==> src/rtl/tri_packer.sv <==
// rtl/tri_packer.sv - groups serial vertices into triangles, culls zero-area ones, queues packed words
module tri_packer #(
  parameter int XWIDTH     = 9,
  parameter int YWIDTH     = 8,
  parameter int ZWIDTH     = 16,
  parameter int IDWIDTH    = 16,
  parameter int FIFO_DEPTH = 4,
  parameter int CULL_DEGEN = 1
) (
  input  logic              clk,
  input  logic              rst,
  input  logic              frame_start,
  input  logic              vtx_valid,
  output logic              vtx_ready,
  input  logic [XWIDTH-1:0] vtx_x,
  input  logic [YWIDTH-1:0] vtx_y,
  input  logic [ZWIDTH-1:0] vtx_z,
  output logic              valid,
  output logic [127:0]      bus,
  input  logic              stall,
  output logic [15:0]       cull_count
);

  localparam int AW = $clog2(FIFO_DEPTH);

  typedef enum logic [1:0] {V0, V1, V2} state_t;

  state_t              r_state;
  logic                r_run;
  logic [XWIDTH-1:0]   r_x1, r_x2;
  logic [YWIDTH-1:0]   r_y1, r_y2;
  logic [ZWIDTH-1:0]   r_z1, r_z2;
  logic [IDWIDTH-1:0]  r_tid;
  logic [15:0]         r_cull;
  logic [127:0]        r_mem [FIFO_DEPTH];
  logic [AW:0]         r_wr, r_rd;

  logic                w_empty, w_full, w_acc, w_done, w_cull, w_push, w_pop;
  logic signed [19:0]  w_x1, w_x2, w_x3, w_y1, w_y2, w_y3;
  logic signed [19:0]  w_dx21, w_dy31, w_dx31, w_dy21, w_area;
  logic [127:0]        w_word;

  assign w_empty = (r_wr == r_rd);
  assign w_full  = (r_wr[AW] != r_rd[AW]) && (r_wr[AW-1:0] == r_rd[AW-1:0]);

  // Only the V2 accept can push, so readiness depends on state and occupancy alone.
  assign vtx_ready = (r_state != V2) || !w_full;

  // r_run gates acceptance until the cycle after reset release.
  assign w_acc  = r_run && vtx_valid && vtx_ready && !frame_start;
  assign w_done = w_acc && (r_state == V2);

  assign w_x1 = 20'(r_x1);
  assign w_x2 = 20'(r_x2);
  assign w_x3 = 20'(vtx_x);
  assign w_y1 = 20'(r_y1);
  assign w_y2 = 20'(r_y2);
  assign w_y3 = 20'(vtx_y);

  assign w_dx21 = w_x2 - w_x1;
  assign w_dy31 = w_y3 - w_y1;
  assign w_dx31 = w_x3 - w_x1;
  assign w_dy21 = w_y2 - w_y1;
  assign w_area = (w_dx21 * w_dy31) - (w_dx31 * w_dy21);

  assign w_cull = (CULL_DEGEN != 0) && (w_area == 20'sd0);
  assign w_push = w_done && !w_cull;
  assign w_pop  = !w_empty && !stall;

  assign w_word = {r_tid, r_z1, 8'h00, r_y1, r_y2, vtx_y,
                   5'h00, r_x1, r_x2, vtx_x, r_z2, vtx_z};

  assign valid      = !w_empty;
  assign bus        = w_empty ? 128'h0 : r_mem[r_rd[AW-1:0]];
  assign cull_count = r_cull;

  always_ff @(posedge clk or posedge rst) begin
    if (rst) begin
      r_run   <= 1'b0;
      r_state <= V0;
      r_x1    <= '0;
      r_x2    <= '0;
      r_y1    <= '0;
      r_y2    <= '0;
      r_z1    <= '0;
      r_z2    <= '0;
      r_tid   <= '0;
      r_cull  <= '0;
      r_wr    <= '0;
      r_rd    <= '0;
    end else begin
      r_run <= 1'b1;
      if (frame_start) begin
        r_state <= V0;
        r_tid   <= '0;
      end else if (w_acc) begin
        case (r_state)
          V0: begin
            r_x1    <= vtx_x;
            r_y1    <= vtx_y;
            r_z1    <= vtx_z;
            r_state <= V1;
          end
          V1: begin
            r_x2    <= vtx_x;
            r_y2    <= vtx_y;
            r_z2    <= vtx_z;
            r_state <= V2;
          end
          default: begin
            r_state <= V0;
            if (w_push) r_tid <= r_tid + 1'b1;
          end
        endcase
      end
      if (w_done && w_cull && (r_cull != 16'hFFFF)) r_cull <= r_cull + 16'd1;
      if (w_push) r_wr <= r_wr + 1'b1;
      if (w_pop)  r_rd <= r_rd + 1'b1;
    end
  end

  always_ff @(posedge clk) begin
    if (w_push) r_mem[r_wr[AW-1:0]] <= w_word;
  end

endmodule

==> config.mk <==
export PLATFORM = ihp-sg13g2
export DESIGN_NAME = tri_packer
export DESIGN_NICKNAME = d
export VERILOG_FILES = /design/src/rtl/tri_packer.sv
export SDC_FILE = /design/constraint.sdc
export NUM_CORES = 1
export LEC_CHECK = 0
export BUFFER_PORTS_ARGS = -buffer_cell sg13g2_buf_2
export CORE_MARGIN = 25
export CORE_UTILIZATION = 39
export DETAILED_ROUTE_END_ITERATION = 10
export GPL_ROUTABILITY_DRIVEN = 0
export PLACE_DENSITY = 0.58
export SETUP_SLACK_MARGIN = 0.1
export SYNTH_ARGS = -nofsm -noshare
export SYNTH_HDL_FRONTEND = slang
export SYNTH_SLANG_ARGS = --single-unit
==> constraint.sdc <==
create_clock -name clk -period 6.65 [get_ports clk]
set_clock_uncertainty 0.1 [all_clocks]
set_input_delay 0.665 -clock clk [delete_from_list [all_inputs] [get_ports clk]]
set_output_delay 0.665 -clock clk [all_outputs]
set_load 0.02 [all_outputs]
==> results of run 1 <==
## worst max-delay path by stage
stage / from / end / slack (ns) / cells after the start
floorplan: vtx_x[0] / r_mem[0][64] / 1.26 / 41
global placement: vtx_x[0] / r_mem[0][53] / -0.48 / 32
detailed placement: vtx_x[0] / r_mem[0][53] / -0.62 / 32
CTS: r_y1[1] / r_mem[0][44] / 0.11 / 32
global route: r_x1[0] / r_mem[0][89] / -0.006 / 37
finish: vtx_y[2] / r_mem[0][44] / 0.48 / 35
## cell families after synthesis
logic type,Yosys count
buffers and inverters,734
xor gates and xnor gates,417
AOI/OAI and AO/OA,851
muxes,666
other,2
and+or+nand+nor,1514
DFF,567
## worst max-delay path, delay by kind of cell
family	cells	cell delay (ns)
buffers and inverters	10	1.39
and+or+nand+nor	8	1.37
AOI/OAI and AO/OA	7	1.29
xor gates and xnor gates	8	1.20
muxes	2	0.33
## stage by stage
step / setup WS, ns / setup TNS [ns]
floorplan: 1.26 / 0
global placement: -0.480 / -87.98
detailed placement: -0.622 / -153.54
CTS: 0.110 / 0
global route: -0.00567 / -0.00567
finish: 0.484 / 0
## area by class of cell
cell class / count / area (um^2) / share of cell area, %
multi-input cells: 3448 / 43100 / 49.8
clock inverters: 1 / 5.44 / 0.00629
inverters: 64 / 357 / 0.413
clock buffers: 97 / 4400 / 5.08
repair buffers: 837 / 7480 / 8.64
tie cells: 474 / 3440 / 3.97
flip-flops and latches: 567 / 27800 / 32.1
## routing by layer
metal,vias up,share of wire [%],global-route usage [%]
Metal1,18000,-,-
Metal2,16700,48,20.4
Metal3,1090,48,15.9
Metal4,50,4.0,0.152
Metal5,-,0.43,0.0808
## flip-flops by register name, indices dropped and copies added (netlist names)
name,cells
r_tid,16
r_wr,3
r_x1,9
cull_count,16
r_mem,460
r_x2,9
r_y2,8
r_run,1
r_rd,3
r_y1,8
r_z1,16
r_z2,16
r_state,2
## repair_timing
action | in CTS | in global routing
hold buffers | 0 | 0
pin swaps | 18 | 106
endpoints found under the setup margin | 293 | 492
resized for setup | 5 | 70
setup buffers | 23 | 162
hold endpoints to repair | 0 | 0
## cell usage in the layout (no fill, tap or decap), types with 25 or more instances in the layout
cell	netlist	final
xnor2_1	316	316
or2_1	41	41
buf_8	84	39
inv_1	59	60
nand2b_1	86	83
a21oi_1	237	228
nor2b_1	59	56
nand3b_1	25	25
buf_4	132	26
buf_2	173	279
nor4_1	34	32
nor2_1	276	274
or4_1	25	25
mux4_1	115	115
mux2_1	551	551
a221oi_1	105	105
a21o_1	94	88
nor3_1	128	124
nand4_1	60	60
xor2_1	101	101
tiehi	1	461
nand2_1	309	303
buf_16	14	99
or3_1	31	30
buf_1	267	491
a22oi_1	83	83
nand3_1	165	165
o21ai_1	322	322
dfrbpq_1	567	560
and2_1	177	175
==> impl_metrics.tcl, run 1 <==
set metrics [dict create \
    crit_arrival_ns 6.28 \
    wirelength_um 182000 \
    grt_pass1_wl_um 267000 \
    synth_ff_type "dfrbpq_1" \
    rr_worst_depth 32 \
    synthSimpleGateAreaFrac_pct 17.3 \
    hpwl_um 146000 \
    worstMarginPinSlew_ns 0.613 \
    root_buffer "buf_16" \
    critPathMaxFanout 8 \
    rr_startpoint "r_y1[1]" \
    ios 184 \
    synth.distinct_cells 44 \
    synth_xor_area_share_pct 7.65 \
    synthTopCellsByCount "567 x dfrbpq_1, 551 x mux2_1, 322 x o21ai_1" \
    clkTransAtPathRegs_ns 0.02 \
    r2r_slack_ns 0.54 \
    vias 35800 \
    n_antenna_cell 0 \
    antenna_found_initial 1 \
    grt_pass1_vias 35800 \
    r2r-end "r_mem[0][44]" \
    worstSetupPathType "in -> reg" \
    ant_nets 0 \
    viasPerCell 6.53 \
    core_area_um2 201000 \
    avgRoutedWirePerCell_um 33.2 \
    area_growth_pct 9.43 \
    slowest_stage "a221oi_1" \
    min-delay-start "r_wr[2]" \
    final_core_util_pct 43.2 \
    clockBufferDepth 3 \
    n_tap_cell 0 \
    netlist.area_leader.share_pct 35.1 \
    relSlewSlack_pct 75.6 \
    clock-sinks 567 \
    rsz0062_at_grt "yes" \
    maxSlewViolCount 0 \
    period_share_pct 92.7 \
    clock_latency_ns 0.34 \
    cp-start-kind "input port" \
    grt_overflow 0 \
    crit_required_ns 6.77 \
    synth.ff_latch_count 567 \
    ys_top_cells_by_area "dfrbpq_1 35%, mux2_1 13%, xnor2_1 5.8%" \
    die_h_um 500 \
    cp_slowest_stage_delay_ns 0.38 \
    wl_metal2_um 87400 \
    yosysMostFrequentCell "dfrbpq_1" \
    htreeDepth 4 \
    cts_buffers 88 \
    synth_compound_area_share_pct 11.2 \
    netlist_area_um2 79100 \
    fp.dieW_um 500 \
    cts_tree "built" \
    whs_ns 0.188 \
    finalSetupViolCount 0 \
    drc 0 \
    num_rows 118 \
    grt_max_degree 17 \
    drt_iter0_drc 2235 \
    dr.pass1.iters 6 \
    fillers 12100 \
    synth.largest_area_cell "dfrbpq_1" \
    postSynthCellCount 4751 \
    hp-class "reg -> reg" \
    whs_endpoint "r_wr[2]" \
    dr_wl_metal3_um 86900 \
    cp_common_cell "buf_2" \
    layout.nets 5518 \
    drive_gt1_share_pct 10.1 \
    synth_mux_area_share_pct 18.2 \
    drv_cap 0 \
    start_util_pct 39.4 \
    place_inst 5205 \
    ys_warn_count 1 \
    period_minus_slack_ns 6.17 \
    fanout_violations 1 \
    metal4_length_um 7220 \
    synth_comb_area_leader "multiplexers" \
    violations "fanout limit" \
    fp.dieArea_um2 250000 \
    status "finished, violations left" \
    syn_avg_cell_area_um2 16.7 \
    hold_path_depth 1 \
    critPathCaptureType "register" \
    fin_area_um2 86600 \
    ys_seq_area_share_pct 35.1 \
    max_freq_ghz 0.162 \
    hold_violations 0 \
    grt_usage_pct 9.05 \
    io_buffers 170 \
    dpl_cell_area_um2 80200 \
    fin_cells 5488 \
]
Power of run 1 is left out: the tool's default activity adds up to more than one toggle a clock period on the data nets, which glitch-free logic cannot reach.
==> run 2: changes to the inputs <==
Clock period 6.65 ns to 7.5 ns, I/O delays scaled along.
==> run 2 against run 1 <==
  * The flow still finishes with violations (fanout limit)
  * Wire length shrank 1.5%
  * Clock-buffer cell count unchanged
  * First-iteration DRC count increased by 8.5%
  * Final cell count is 4.6% lower
  * Die area is the same
  * Sequential share of layout area increased by 1.1 points
  * Largest cell class unchanged
  * Utilization decreased by 1.5 points
  * Non-clock buffer count shrank 255
  * Global-route usage is essentially flat
  * Highest routed layer unchanged
  * Via count is 2.1% lower
  * Register-to-register slack better by 0.13 ns
  * Sequential cell count is the same
==> impl_metrics.tcl, run 2 (synthesis results as in run 1) <==
set metrics [dict create \
    status "finished, violations left" \
    violations "fanout limit" \
    setup_tns_ns 0 \
    relSlewSlack_pct 68.6 \
    worstMarginPinSlew_ns 0.788 \
    crit_arrival_ns 6.96 \
    grt_pass1_wl_um 266000 \
    avgRoutedWirePerCell_um 34.3 \
    ant_nets 0 \
    slowest_stage "a221oi_1" \
    critPathMaxFanout 8 \
    period_minus_slack_ns 6.84 \
    worstSetupPathType "in -> reg" \
    die_h_um 500 \
    critPathCaptureType "register" \
    rr_worst_depth 32 \
    largest_reg_flops 460 \
    grt_overflow 0 \
    vias 35100 \
    max_freq_ghz 0.146 \
    rsz0062_at_grt "no" \
    root_buffer "buf_16" \
    grt_usage_pct 9.05 \
    io_buffers 170 \
    min-delay-start "cull_count[8]" \
    final_cell_mix "567 x dfrbpq_1, 551 x mux2_1, 461 x tiehi" \
    drt_iter0_drc 2425 \
    cts_hold_repair.buffers 0 \
    cp_common_cell "xnor2_1" \
    antenna_found_initial 2 \
    layout.nets 5263 \
    cp_slowest_stage_delay_ns 0.43 \
    n_tap_cell 0 \
    hold_path_depth 1 \
    cts_tree "built" \
    clockBufferDepth 3 \
    crit_required_ns 7.62 \
    rr_startpoint "r_x1[1]" \
    clock-sinks 567 \
    finalSetupViolCount 0 \
    layout_commonest_cell "dfrbpq_1" \
    r2r-end "r_mem[1][25]" \
    hp-class "reg -> reg" \
    ios 184 \
    final_core_util_pct 41.7 \
    dr_wl_metal3_um 85900 \
    metal4_length_um 7150 \
    start_util_pct 39.4 \
    wirelength_um 180000 \
    cts_buffers 88 \
    fp.dieArea_um2 250000 \
    maxSlewViolCount 0 \
    r2r_slack_ns 0.67 \
    fanout_violations 1 \
    fp.dieW_um 500 \
    dr.pass1.iters 5 \
    drive_gt1_share_pct 7.26 \
    area_growth_pct 5.68 \
    whs_endpoint "cull_count[8]" \
    num_rows 118 \
    wl_metal2_um 85400 \
    clkTransAtPathRegs_ns 0.02 \
    hold_violations 0 \
    drc 0 \
    grt_max_degree 17 \
    viasPerCell 6.70 \
    cp-start-kind "input port" \
    htreeDepth 4 \
    hpwl_um 146000 \
    grt_pass1_vias 35500 \
    clock_latency_ns 0.36 \
    drv_cap 0 \
    core_area_um2 201000 \
    period_share_pct 91.2 \
]
run 2: changes by cell type in the layout (fill, tap and decap cells not counted), sizes merged:
| cell | previous run | this run |
|---|---|---|
| antennanp | 0 | 1 |
| buf | 934 | 679 |
run 2: worst max-delay path, delay by kind of cell:
kind	cells	cell delay (ns)
AO/OA/AOI/OAI	9	2.10
AND/OR/NAND/NOR	8	1.43
XOR/XNOR	8	1.37
buffers and inverters	6	1.07
multiplexers	1	0.22
run 2: worst max-delay path by stage:
stage | startpoint | end | slack, ns | depth (start not counted)
after detailed placement | vtx_x[0] | r_mem[1][24] | 0.39 | 32
final | vtx_x[0] | r_mem[1][25] | 0.66 | 32
after floorplan | vtx_x[0] | r_mem[0][64] | 2.02 | 41
after global routing | r_y1[5] | r_mem[1][50] | 0.10 | 30
after CTS | r_y1[0] | r_mem[1][24] | 0.51 | 29
after global placement | vtx_x[0] | r_mem[1][47] | 0.51 | 31
run 2: through the flow:
stage / std cells / setup WS (ns) / area (um^2) / hold slack [ns]
2_1_floorplan: 5223 / 2.02 / 82500 / 0.164
3_3_place_gp: 5123 / 0.509 / 79100 / 0.175
3_5_place_dp: 5123 / 0.392 / 79100 / 0.183
4_1_cts: 5221 / 0.510 / 83500 / 0.190
5_1_grt: 5233 / 0.102 / 83600 / 0.200
6_report: 5234 / 0.664 / 83600 / 0.187
run 2: layer usage:
layer / track usage (%) / part of all wire (%) / vias to the layer above
Metal1: - / - / 17500
Metal2: 20.4 / 48 / 16300
Metal3: 15.8 / 48 / 1111
Metal4: 0.261 / 4.0 / 91
Metal5: 0.114 / 0.66 / -
run 2: final cells by class:
type,instances,area [um^2]
tie,474,3440
clock buffer,97,4400
inverter,64,357
antenna,1,5.44
sequential,567,27800
multi-input combinational,3448,42900
timing repair buffer,582,4690
clock inverter,1,5.44
fill,12200,117000
run 2: timing repair:
action                                  4_1_cts  5_1_grt
endpoints found under the hold margin         0        0
resized for setup                             0        1
setup buffers                                 0       12
endpoints found under the setup margin        0      293
Power of run 2 is left out for the same reason.
==> run 3: changes to the inputs <==
Settings changed: CORE_ASPECT_RATIO set to 1.1.
==> run 3 against run 2 <==
  * The run still ends with fanout limit unresolved
  * Critical endpoint is now r_mem[3][24]
  * Critical path depth decreased by 2
  * Global-route usage decreased by 0.11 points
  * Die area about the same
  * Sequential cell count unchanged
  * First-iteration DRC count decreased by 5.0%
  * Utilization decreased by 0.085 points
  * Wire length decreased by 1.2%
  * Highest routed layer unchanged
  * Final cell count decreased by 0.15%
  * Via count decreased by 0.41%
  * Worst setup slack improved by 0.032 ns
==> impl_metrics.tcl, run 3 (synthesis results as in run 1) <==
set metrics [dict create \
    cp_common_cell "xnor2_1" \
    rr_startpoint "r_y1[2]" \
    clkTransAtPathRegs_ns 0.02 \
    start_util_pct 39.4 \
    htreeDepth 4 \
    slowest_stage "a221oi_1" \
    grt_pass1_vias 35000 \
    cts_buffers 88 \
    grt_pass1_wl_um 262000 \
    die_h_um 522 \
    relSlewSlack_pct 75.7 \
    finalSetupViolCount 0 \
    fillers 12200 \
    n_tap_cell 0 \
    io_buffers 170 \
    num_rows 124 \
    ant_nets 0 \
    fp.dieW_um 479 \
    drt_iter0_drc 2303 \
    multiInputGateArea_um2 42900 \
    crit_start "vtx_y[0]" \
    status "finished, violations left" \
    fanout_violations 1 \
    period_minus_slack_ns 6.80 \
    hold_violations 0 \
    maxSlewViolCount 0 \
    cp-start-kind "input port" \
    grt_max_degree 17 \
    setup_tns_ns 0 \
    wirelength_um 177000 \
    fp.dieArea_um2 250000 \
    avgRoutedWirePerCell_um 33.9 \
    final_cell_mix "567 x dfrbpq_1, 551 x mux2_1, 461 x tiehi" \
    clock-sinks 567 \
    min-delay-start "cull_count[12]" \
    crit_arrival_ns 6.92 \
    drc 0 \
    dr.pass1.iters 5 \
    worstMarginPinSlew_ns 0.609 \
    viasPerCell 6.69 \
    cp_slowest_stage_delay_ns 0.40 \
    grt_usage_pct 8.95 \
    antenna_found_initial 0 \
    hpwl_um 144000 \
    cts_tree "built" \
    critPathCaptureType "register" \
    vias 34900 \
    clockBufferDepth 3 \
    critPathMaxFanout 8 \
    period_share_pct 90.7 \
    ios 184 \
    rsz0062_at_grt "no" \
    violations "fanout limit" \
    grt_overflow 0 \
    layout.nets 5256 \
    drv_cap 0 \
    cts_hold_repair.buffers 0 \
    clock_latency_ns 0.35 \
    seqCellArea_um2 27800 \
    max_freq_ghz 0.147 \
    core_area_um2 201000 \
    largest_reg_flops 460 \
    hp-class "reg -> reg" \
    layout_commonest_cell "dfrbpq_1" \
    worstSetupPathType "in -> reg" \
    drive_gt1_share_pct 7.31 \
    n_antenna_cell 0 \
    crit_required_ns 7.62 \
    area_growth_pct 5.62 \
    root_buffer "buf_16" \
]
## run 3: cell count changes in the layout (fill, tap and decap cells not counted), sizes merged
cell | before | now
buf | 679 | 672
antennanp | 1 | 0
## run 3: repair_timing
action,CTS,global route
setup buffers,0,10
setup endpoints to repair,0,108
resized for setup,0,1
## run 3: metrics by stage
step | instances | utilization [%] | setup slack (ns) | hold WS [ns] | cell area (um^2)
2_1_floorplan | 5223 | - | 2.02 | 0.164 | 82500
3_3_place_gp | 5118 | 39.4 | 0.242 | 0.176 | 79100
3_5_place_dp | 5118 | 39.4 | 0.164 | 0.179 | 79100
4_1_cts | 5216 | 41.5 | 0.498 | 0.185 | 83500
5_1_grt | 5226 | 41.6 | 0.126 | 0.188 | 83600
6_report | 5226 | 41.6 | 0.695 | 0.184 | 83600
## run 3: cell type report
cell class / instances / share of cell area, %
multi-input cells: 3448 / 51.4
flip-flops and latches: 567 / 33.2
repair buffers: 575 / 5.57
clock buffers: 97 / 5.27
tie cells: 474 / 4.12
inverters: 64 / 0.428
clock inverters: 1 / 0.00651
## run 3: worst paths after layout
check	end	slack, ns	cells after the start
max in group asynchronous	r_z2[0]	5.42	7
worst min register to register	cull_count[12]	0.18	1
worst max register to register	r_mem[0][24]	0.71	32
worst min-delay path	cull_count[12]	0.18	1
worst max-delay path	r_mem[3][24]	0.70	30
min in group asynchronous	cull_count[8]	0.81	3
## run 3: metal layers
| metal | GRT usage, % | wire length, um | vias up |
|---|---|---|---|
| Metal1 | - | - | 17500 |
| Metal2 | 20.4 | 85200 | 16300 |
| Metal3 | 15.4 | 83600 | 1147 |
| Metal4 | 0.391 | 8310 | 23 |
| Metal5 | 0.0486 | 357 | - |
## run 3: worst max-delay path, delay by kind of cell
kind	cells	cell delay, ns
AO/OA/AOI/OAI	8	1.72
XOR/XNOR	6	1.36
buffers and inverters	4	0.81
multiplexers	2	0.37
AND/OR/NAND/NOR	10	1.90
Power of run 3 is left out for the same reason.
